===== src/rtl/gf_pkg.sv =====
// Shared constants, op encodings, FSM states and the xtime helper for the GF(2^4) datapath.
package gf_pkg;

    localparam int              GF_M     = 4;
    localparam logic [GF_M-1:0] GF_POLY  = 4'b0011;
    localparam int              GF_CNT_W = $clog2(GF_M);

    localparam logic OP_ADD = 1'b0;
    localparam logic OP_MUL = 1'b1;

    typedef enum logic [1:0] {IDLE, RUN, DONE} state_t;

    // Multiply by x, folding the overflow bit back in through the field polynomial.
    function automatic logic [GF_M-1:0] xtime(input logic [GF_M-1:0] x);
        return {x[GF_M-2:0], 1'b0} ^ (x[GF_M-1] ? GF_POLY : '0);
    endfunction

endpackage


===== src/rtl/gf_mul_ctrl_if.sv =====
// Start/result handshake between the point sequencers and gf_mul_ctrl.
// err exists only when GF_START_ERR_EN is defined.
interface gf_mul_ctrl_if;
    import gf_pkg::*;

    logic            start;
    logic            op;
    logic [GF_M-1:0] a;
    logic [GF_M-1:0] b;
    logic            busy;
    logic            done;
    logic [GF_M-1:0] result;

`ifdef GF_START_ERR_EN
    logic            err;

    modport master (output start, op, a, b, input busy, done, result, err);
    modport slave  (input start, op, a, b, output busy, done, result, err);
`else
    modport master (output start, op, a, b, input busy, done, result);
    modport slave  (input start, op, a, b, output busy, done, result);
`endif

endinterface


===== src/rtl/gf_step.sv =====
// One combinational datapath step: a plain field add, or one MSB-first
// shift-and-add multiply iteration (xtime of the accumulator plus a gated A).
module gf_step
    import gf_pkg::*;
(
    input  logic            i_mul,
    input  logic [GF_M-1:0] i_acc,
    input  logic [GF_M-1:0] i_a,
    input  logic [GF_M-1:0] i_b,
    input  logic            i_bit,
    output logic [GF_M-1:0] o_nxt
);

    logic [GF_M-1:0] w_x;
    logic [GF_M-1:0] w_y;

    // NOTE: every output gets a default first so always_comb never infers a latch.
    always_comb begin
        w_x = i_a;
        w_y = i_b;
        if (i_mul) begin
            w_x = xtime(i_acc);
            w_y = i_bit ? i_a : '0;
        end
    end

    xor_add #(.W(GF_M)) u_add (
        .i_x   (w_x),
        .i_y   (w_y),
        .o_sum (o_nxt)
    );

endmodule


===== src/rtl/xor_add.sv =====
// Carry-free GF(2^m) adder: plain bit-wise XOR.
module xor_add #(
    parameter int W = 4
) (
    input  logic [W-1:0] i_x,
    input  logic [W-1:0] i_y,
    output logic [W-1:0] o_sum
);

    assign o_sum = i_x ^ i_y;

endmodule


===== src/rtl/gf_mul_ctrl.sv =====
// GF(2^4) add/multiply sequencer: FSM, step counter and registers around gf_step.
// Optional sticky start-while-busy flag: define GF_START_ERR_EN.
module gf_mul_ctrl
    import gf_pkg::*;
(
    input logic          clk,
    input logic          rst,
    gf_mul_ctrl_if.slave bus
);

    state_t              r_state;
    logic                r_op;
    logic [GF_M-1:0]     r_a;
    logic [GF_M-1:0]     r_b;
    logic [GF_M-1:0]     r_acc;
    logic [GF_CNT_W-1:0] r_cnt;
    logic [GF_M-1:0]     r_result;
    logic                r_busy;
    logic                r_done;
    logic [GF_M-1:0]     w_acc_next;

    gf_step u_step (
        .i_mul (r_op == OP_MUL),
        .i_acc (r_acc),
        .i_a   (r_a),
        .i_b   (r_b),
        .i_bit (r_b[r_cnt]),
        .o_nxt (w_acc_next)
    );

    // NOTE: sequential state uses <= so every register samples pre-edge values.
    always_ff @(posedge clk) begin
        if (rst) begin
            r_state  <= IDLE;
            r_op     <= OP_ADD;
            r_a      <= '0;
            r_b      <= '0;
            r_acc    <= '0;
            r_cnt    <= '0;
            r_result <= '0;
            r_busy   <= 1'b0;
            r_done   <= 1'b0;
        end else begin
            r_done <= 1'b0;
            case (r_state)
                IDLE, DONE: begin
                    if (bus.start) begin
                        r_op    <= bus.op;
                        r_a     <= bus.a;
                        r_b     <= bus.b;
                        r_acc   <= '0;
                        r_cnt   <= (bus.op == OP_MUL) ? GF_CNT_W'(GF_M - 1) : '0;
                        r_busy  <= 1'b1;
                        r_state <= RUN;
                    end else begin
                        r_state <= IDLE;
                    end
                end
                RUN: begin
                    r_acc <= w_acc_next;
                    if (r_cnt == '0) begin
                        r_result <= w_acc_next;
                        r_done   <= 1'b1;
                        r_busy   <= 1'b0;
                        r_state  <= DONE;
                    end else begin
                        r_cnt <= r_cnt - 1'b1;
                    end
                end
                default: r_state <= IDLE;
            endcase
        end
    end

    assign bus.busy   = r_busy;
    assign bus.done   = r_done;
    assign bus.result = r_result;

`ifdef GF_START_ERR_EN
    logic r_err;

    always_ff @(posedge clk) begin
        if (rst) begin
            r_err <= 1'b0;
        end else if (r_state == RUN && bus.start) begin
            r_err <= 1'b1;
        end
    end

    assign bus.err = r_err;
`endif

endmodule


===== src/flat_wrapper.sv =====
// flat-port wrapper written by rule: the top's interface ports become plain ports
module gf_mul_ctrl_flat import gf_pkg::*;
  (clk, rst, bus_start, bus_op, bus_a, bus_b, bus_busy, bus_done, bus_result);
  gf_mul_ctrl_if bus_i ();
  input logic clk;
  input logic rst;
  input wire logic [$bits(bus_i.start)-1:0] bus_start;
  input wire logic [$bits(bus_i.op)-1:0] bus_op;
  input wire logic [$bits(bus_i.a)-1:0] bus_a;
  input wire logic [$bits(bus_i.b)-1:0] bus_b;
  output wire logic [$bits(bus_i.busy)-1:0] bus_busy;
  output wire logic [$bits(bus_i.done)-1:0] bus_done;
  output wire logic [$bits(bus_i.result)-1:0] bus_result;
  assign bus_i.start = bus_start;
  assign bus_i.op = bus_op;
  assign bus_i.a = bus_a;
  assign bus_i.b = bus_b;
  assign bus_busy = bus_i.busy;
  assign bus_done = bus_i.done;
  assign bus_result = bus_i.result;
  gf_mul_ctrl u_core (.clk(clk), .rst(rst), .bus(bus_i));
endmodule

===== config.mk =====
export PLATFORM = ihp-sg13g2
export DESIGN_NAME = gf_mul_ctrl_flat
export DESIGN_NICKNAME = d
export VERILOG_FILES = /design/src/rtl/gf_pkg.sv /design/src/rtl/gf_mul_ctrl_if.sv /design/src/rtl/gf_step.sv /design/src/rtl/xor_add.sv /design/src/rtl/gf_mul_ctrl.sv /design/src/flat_wrapper.sv
export SDC_FILE = /design/constraint.sdc
export NUM_CORES = 1
export LEC_CHECK = 0
export BUFFER_PORTS_ARGS = -buffer_cell sg13g2_buf_2
export CORE_AREA = 18 18 81 84
export CTS_BUF_LIST = sg13g2_buf_4
export DETAILED_ROUTE_END_ITERATION = 6
export DIE_AREA = 0 0 99 102
export PLACE_DENSITY = 0.79
export SETUP_SLACK_MARGIN = 0.3
export SLEW_MARGIN = 20
export SYNTH_ARGS = -nofsm -noshare
export SYNTH_HDL_FRONTEND = slang
export SYNTH_HIERARCHICAL = 1
export SYNTH_SLANG_ARGS = --single-unit
export TNS_END_PERCENT = 50

===== constraint.sdc =====
create_clock -name clk -period 1.6 [get_ports clk]
set_clock_uncertainty 0.2 [all_clocks]
set_input_delay 0.24 -clock clk [delete_from_list [all_inputs] [get_ports clk]]
set_output_delay 0.24 -clock clk [all_outputs]
set_load 0.01 [all_outputs]

==> results of run 1 <==
[cells in the mapped netlist]
| cell | n | area share (%) |
|---|---|---|
| dfrbpq_1 | 23 | 52 |
| buf_1 | 2 | 0.68 |
| a21oi_1 | 21 | 8.9 |
| nor2b_1 | 1 | 0.42 |
| a221oi_1 | 1 | 0.68 |
| buf_4 | 3 | 2.0 |
| or2_1 | 1 | 0.42 |
| nand2_1 | 23 | 7.8 |
| nor2_1 | 3 | 1.0 |
| a22oi_1 | 1 | 0.50 |
| tiehi | 1 | 0.34 |
| xnor2_1 | 1 | 0.68 |
| buf_8 | 3 | 3.3 |
| nor2b_2 | 2 | 1.2 |
| inv_1 | 4 | 1.0 |
| mux2_2 | 3 | 2.8 |
| xor2_1 | 4 | 2.7 |
| nor3_1 | 2 | 0.84 |
| o21ai_1 | 9 | 3.8 |
| mux4_1 | 1 | 1.8 |
| nand2b_2 | 2 | 1.4 |
| nand3_1 | 13 | 5.5 |
[layout by cell type, fill, tap and decap left out, types with 4 or more instances in the layout]
cell      instances
dfrbpq_1         20
xor2_1            4
buf_2            18
tiehi            23
buf_1            10
o21ai_1           9
a21oi_1          21
inv_1             5
nand2_1          23
buf_4             6
nand3_1          13
[repair_timing]
item | CTS | global route
gates resized for setup | 1 | 4
pin swaps | 2 | 5
setup buffers | 1 | 2
hold buffers | 1 | 0
endpoints found under the hold margin | 1 | 0
endpoints found under the setup margin | 4 | 8
[final cells by class]
cell class,instances,area [um2]
fill,214,1480
tie,23,167
multi-input combinational,88,865
timing repair buffer,30,267
clock buffer,5,72.6
sequential,23,1130
inverter,4,21.8
clock inverter,1,5.44
[registers in the layout (all words and copies together), names as in the netlist]
name / flops
u_core/r_cnt: 2
u_core/bus.done: 1
u_core/r_op: 1
u_core/bus.busy: 1
u_core/bus.result: 4
u_core/r_b: 4
u_core/r_a: 4
u_core/r_state: 2
u_core/r_acc: 4
[worst register-to-register path: cells and delay by family (launching register included)]
family,cells,stage delay (ns)
mux,1,0.22
xor+xnor,1,0.15
buf+inv,1,0.10
simple gates,2,0.17
compound gates,2,0.14
flops,1,0.20
[power groups by stage]
| stage | Clock (mW) | Combinational (mW) | Sequential (mW) |
|---|---|---|---|
| 3_5_place_dp | 0 | 0.107 | 0.836 |
| 5_1_grt | 0.267 | 0.127 | 0.829 |
| 6_report | 0.237 | 0.114 | 0.827 |
| 4_1_cts | 0.243 | 0.110 | 0.827 |
| 2_1_floorplan | 0 | 0.0862 | 0.833 |
| 3_3_place_gp | 0 | 0.102 | 0.835 |
[per-stage QoR]
step | setup WS (ns) | hold WS, ns
after global routing | 0.209 | 0.00970
after CTS | 0.306 | 0.0166
final | 0.297 | 0.0189
after global placement | 0.345 | 0.0951
after detailed placement | 0.304 | 0.100
after floorplan | 0.436 | 0.0822
[layer usage]
metal	routed length (um)	GRT usage [%]
Metal2	2170	15.3
Metal3	1290	7.02
Metal4	98	0
Metal5	0	0
[worst min-delay path by stage]
stage | startpoint | to | slack [ns] | cells after the start
finish | bus_b[0] | u_core/r_b[0]$_SDFFE_PP0P_ | 0.02 | 3
global route | bus_b[1] | u_core/r_b[1]$_SDFFE_PP0P_ | 0.01 | 3
CTS | bus_b[0] | u_core/r_b[0]$_SDFFE_PP0P_ | 0.02 | 3
detailed placement | u_core/bus.result[1]$_SDFFE_PP0P_ | u_core/bus.result[1]$_SDFFE_PP0P_ | 0.1 | 2
global placement | u_core/bus.result[0]$_SDFFE_PP0P_ | u_core/bus.result[0]$_SDFFE_PP0P_ | 0.1 | 2
floorplan | u_core/r_acc[1]$_SDFFE_PP0P_ | u_core/r_acc[1]$_SDFFE_PP0P_ | 0.08 | 2
[kinds of logic after synthesis]
| family | count (synthesis) | synth area share [%] |
|---|---|---|
| other | 1 | 0.338 |
| XOR/XNOR | 5 | 3.38 |
| multiplexers | 4 | 4.56 |
| flip-flops | 23 | 52.4 |
| buffers and inverters | 12 | 7.00 |
| AO/OA/AOI/OAI | 32 | 13.8 |
| AND/OR/NAND/NOR | 47 | 18.5 |
==> results.toml, run 1 <==
[logic_synthesis]
synth-seq-cells = 23
syn_inst = 124
yosysWarnings = 6
synth_area_mm2 = 0.00215
synth_area_per_cell_um2 = 17.3
ys_seq_area_share_pct = 52.4
yosysUniqueCellTypes = 22

[grt]
antenna_found_initial = 0
grtUsageTotal_pct = 5.36
first_global_vias = 933
grt_max_degree = 9
grt_pass1_wl_um = 5850
grt-ovfl-total = 0

[pwr]
seq_power_share_pct = 70.2
power_density_mw_per_mm2 = 465
power.internal_mw = 0.980
combPwrFrac_pct = 9.7
power_switching_mw = 0.198
p_leak_nw = 103
switching_share_pct = 16.8
peakVddDrop_mv = 1.62
finalPower_mw = 1.18
clkPwrFrac_pct = 20.1

[finish]
fin_nets = 187
finalNonFillerCells = 174
synthToLayoutAreaGrowth_pct = 17.7
drive_gt1_share_pct = 19.5
antenna_cells = 0
final_core_util_pct = 63.1
fin_area_mm2 = 0.00253

[clock_network]
clk_path_buf_depth = 2
cts-root-buf = "buf_4"
cts.clk_slew.worst_paths_ns = 0.04
ctsHtreeMaxLevel = 2
clock_sinks = 23
clk_latency_ns = 0.19
cts_buffers = 5
cts_tree = "built"

[detailed_routing]
drt_iter0_markers = 58
ant_nets = 0
vias = 953
drcViolationCount = 0
viasPerCell = 5.48
routed_wl_um = 3570
dr.pass1.iters = 4
wl_per_cell_um = 20.5

[placed_design]
placed_cells = 164
place_hpwl_um = 2790
gpl.final_weighted_congestion = 0.472
dpl-instance-area_mm2 = 0.00240
port_buffers = 17

[floorplanning]
core_mm2 = 0.00401
die_w_um = 99
dieArea_mm2 = 0.0101
boundaryPins = 18
rows = 17
die_y_um = 102
initial_utilization_pct = 53.6
tap_cells = 0

[critical_path]
startpoint_type = "register"
cpMaxStageDelayCell = "mux4_1"
crit_path_frequent_cell = "nand3_1"
cp-startpoint = "u_core/r_cnt[0]$_SDFFE_PP0P_"
end_kind = "register"
endpoint = "u_core/bus.result[1]$_SDFFE_PP0P_"
crit_fanout = 3
path_delay_family = "multiplexers"
crit_cells = 7
crit_chain = "mux4_1, buf_2, nand3_1, o21ai_1, xor2_1, nand3_1, a21oi_1"
arrival_ns = 1.17
ff2ff_setup_slack_ns = 0.30
r2r-end = "u_core/bus.result[1]$_SDFFE_PP0P_"
path_class = "register to register"
crit_required_ns = 1.46
max_stage_delay_ns = 0.22
reg2regPathDepth = 7
reg2reg_from = "u_core/r_cnt[0]$_SDFFE_PP0P_"
crit_buf_inv = 1

[run_status]
status = "finished, final reports clean"

[timing]
period_minus_slack_ns = 1.30
fanout_violations = 0
rsz0062_at_grt = "yes"
finalHoldViolCount = 0
worst_pin_slew_ns = 0.173
setup_viol = 0
totalNegativeSetupSlack_ns = 0
fmax_mhz = 768
layout_worst_path_cycle_share_pct = 81.4
relSlewSlack_pct = 93.1
slew_violations = 0

[min_path]
min-delay-path-class = "input pin to register"

[job]
drv_cap = 0
Note: power is estimated with default switching activity, not from simulation.
==> run 2, diff against run 1 <==
--- a/config.mk
+++ b/config.mk
@@ -5,12 +5,12 @@
 export SDC_FILE = /design/constraint.sdc
 export NUM_CORES = 1
 export LEC_CHECK = 0
+export ABC_AREA = 1
 export BUFFER_PORTS_ARGS = -buffer_cell sg13g2_buf_2
-export CORE_AREA = 18 18 81 84
+export CORE_UTILIZATION = 52
 export CTS_BUF_LIST = sg13g2_buf_4
 export DETAILED_ROUTE_END_ITERATION = 6
-export DIE_AREA = 0 0 99 102
-export PLACE_DENSITY = 0.79
+export PLACE_DENSITY = 0.78
 export SETUP_SLACK_MARGIN = 0.3
 export SLEW_MARGIN = 20
 export SYNTH_ARGS = -nofsm -noshare
==> constraint.sdc (replaced) <==
create_clock -name clk -period 1.1 [get_ports clk]
set_clock_uncertainty 0.2 [all_clocks]
set_input_delay 0.165 -clock clk [delete_from_list [all_inputs] [get_ports clk]]
set_output_delay 0.165 -clock clk [all_outputs]
set_load 0.01 [all_outputs]
==> run 2 against run 1 <==
Via count grew 12%. Sequential power grew 49%. Hold slack lost 0.086 ns. Combinational power grew 120%. Die area shrank 3.3%. Routed wire length grew 3.9%. The flow now finishes with violations (hold timing, setup timing). Register-to-register slack lost 0.50 ns. Cell area grew 9.8%. Core utilization grew 9.4 points. Sequential share of layout area shrank 3.8 points. Highest routed layer unchanged. Flip-flop and latch count is the same. Count of clock-buffer cells in the layout is the same.
==> results.toml, run 2 <==
[run_status]
status = "finished with violations"
violations = "hold timing, setup timing"

[timing]
slew_violations = 0
worst_hold_slack_ns = -0.0669
rsz0062_at_grt = "yes"
fin_ws_ns = -0.205
period_minus_slack_ns = 1.30
worst_pin_slew_ns = 0.196
relSlewSlack_pct = 92.2
setup_viol = 9
fmax_mhz = 767
finalHoldViolCount = 9
layout_worst_path_cycle_share_pct = 119
fanout_violations = 0
totalNegativeSetupSlack_ns = -1.47

[min_path]
min-delay-path-class = "input pin to register"

[floorplanning]
boundaryPins = 18
core_mm2 = 0.00383
initial_utilization_pct = 55.3
dieArea_mm2 = 0.00976
tap_cells = 0
die_w_um = 98.8
rows = 16
die_y_um = 98.8

[grt]
grt-ovfl-total = 0
first_global_vias = 1018
grt_max_degree = 9
grt_pass1_wl_um = 6160
antenna_found_initial = 0
grtUsageTotal_pct = 5.89

[placed_design]
port_buffers = 17
gpl.final_weighted_congestion = 0.491
place_ws_ns = -0.192
dpl-instance-area_mm2 = 0.00254
place_hpwl_um = 2940

[pwr]
finalPower_mw = 1.82
switching_share_pct = 18.3
seq_power_share_pct = 67.4
power_density_mw_per_mm2 = 655
combPwrFrac_pct = 13.7
clkPwrFrac_pct = 18.8
p_leak_nw = 82.6
power_switching_mw = 0.333
peakVddDrop_mv = 5.01
power.internal_mw = 1.49

[clock_network]
clk_latency_ns = 0.19
cts_buffers = 5
ctsHtreeMaxLevel = 2
clock_sinks = 23
cts-root-buf = "buf_4"
cts.clk_slew.worst_paths_ns = 0.05
cts_tree = "built"
clk_path_buf_depth = 2

[critical_path]
end_kind = "register"
path_class = "register to register"
crit_fanout = 5
arrival_ns = 1.17
startpoint_type = "register"
crit_required_ns = 0.97

[finish]
final_common_cell = "tiehi"
fin_area_mm2 = 0.00278
synthToLayoutAreaGrowth_pct = 31.3
layout_common_cells = "tiehi, inv_1, o21ai_1"
antenna_cells = 0
drive_gt1_share_pct = 26.1
fin_nets = 219

[logic_synthesis]
dominantRegCellSynth = "dfrbpq_1"
yosysWarnings = 6
synth_area_mm2 = 0.00212
ys_top_cells_by_count = "inv_1, dfrbpq_1, o21ai_1, a21oi_1, nand2_1"
ys_seq_area_share_pct = 53.2
netlist.area_leader.share_pct = 53.2
synth_area_per_cell_um2 = 15.2
synth-seq-cells = 23
synthTopCellsByArea = "dfrbpq_1, o21ai_1, a21oi_1, inv_1, nand2_1"
synth_area_leader_cell = "dfrbpq_1"
synth_most_common_cell = "inv_1"
syn_inst = 139
yosysUniqueCellTypes = 18

[job]
drv_cap = 0

[detailed_routing]
routed_wl_um = 3710
drcViolationCount = 0
dr.pass1.iters = 4
vias = 1072
ant_nets = 0
viasPerCell = 5.18
drt_iter0_markers = 72
wl_per_cell_um = 17.9
==> run 2: cell types whose count changed in the layout (fill, tap and decap cells not counted), moves of 3 or more <==
cell      previous run  this run
dfrbpq_1            20        17
buf_8                0         4
nand3_1             13        10
o21ai_1              9        21
nor2_2               0         4
nor2_1               3         8
nand2_1             23         9
dfrbpq_2             3         6
a21oi_1             21        14
a22oi_1              1         4
inv_2                0         4
nand2_2              0         6
buf_1               10        20
inv_1                5        22
==> run 2: worst paths after layout <==
kind | from | cells past startpoint | to | slack [ns]
worst max-delay path | u_core/r_cnt[0]$_SDFFE_PP0P_ | 8 | u_core/r_acc[3]$_SDFFE_PP0P_ | -0.20
worst min-delay path | rst | 2 | u_core/bus.done$_SDFF_PP0_ | -0.07
worst max register to register | u_core/r_cnt[0]$_SDFFE_PP0P_ | 8 | u_core/r_acc[3]$_SDFFE_PP0P_ | -0.20
worst min register to register | u_core/bus.result[3]$_SDFFE_PP0P_ | 2 | u_core/bus.result[3]$_SDFFE_PP0P_ | 0.10
==> run 2: layer usage <==
metal	wire (um)	global-route usage, %	vias up
Metal2	2090	16.3	459
Metal3	1500	8.32	31
Metal4	120	0	0
Metal5	0	0	-
Metal1	-	-	582
==> run 2: metrics by stage <==
stage	util, %	std cells
finish	72.5	207
global route	72.5	207
floorplan	-	161
global placement	66.2	192
CTS	69.6	201
detailed placement	66.2	192
==> run 2: logic make-up after synthesis <==
group / count (synthesis) / synth area share, %
buffers and inverters: 31 / 9.86
muxes: 2 / 1.89
xor gates and xnor gates: 4 / 2.74
AOI/OAI and AO/OA: 40 / 17.5
other: 1 / 0.343
DFF: 23 / 53.2
and+or+nand+nor: 38 / 14.5
==> run 2: area by class of cell <==
| cell class | count | area (um2) |
|---|---|---|
| Tie cell | 23 | 167 |
| Clock buffer | 5 | 72.6 |
| Multi-Input combinational cell | 84 | 806 |
| Inverter | 26 | 160 |
| Timing Repair Buffer | 44 | 426 |
| Sequential cell | 23 | 1140 |
| Clock inverter | 2 | 10.9 |
| Fill cell | 177 | 1050 |
==> run 2: what timing repair did <==
action	CTS	global route
setup endpoints to repair	29	29
setup buffers	2	6
pin swaps	7	3
resized for setup	7	14
gates cloned	0	0
endpoints found under the hold margin	10	9
==> run 2: critical path: stages (launching register included) <==
cell	delay, ns
dfrbpq_2	0.21
inv_2	0.04
o21ai_1	0.05
o21ai_1	0.18
nand3_1	0.12
o21ai_1	0.07
xor2_1	0.16
a22oi_1	0.10
nor2_1	0.06
==> run 2: power groups by stage <==
| stage | Combinational [mW] | Sequential, mW | Clock (mW) |
|---|---|---|---|
| final | 0.250 | 1.23 | 0.343 |
| after global routing | 0.281 | 1.23 | 0.391 |
| after CTS | 0.224 | 1.22 | 0.355 |
| after detailed placement | 0.212 | 1.24 | 0 |
| after global placement | 0.204 | 1.24 | 0 |
| after floorplan | 0.150 | 1.24 | 0 |
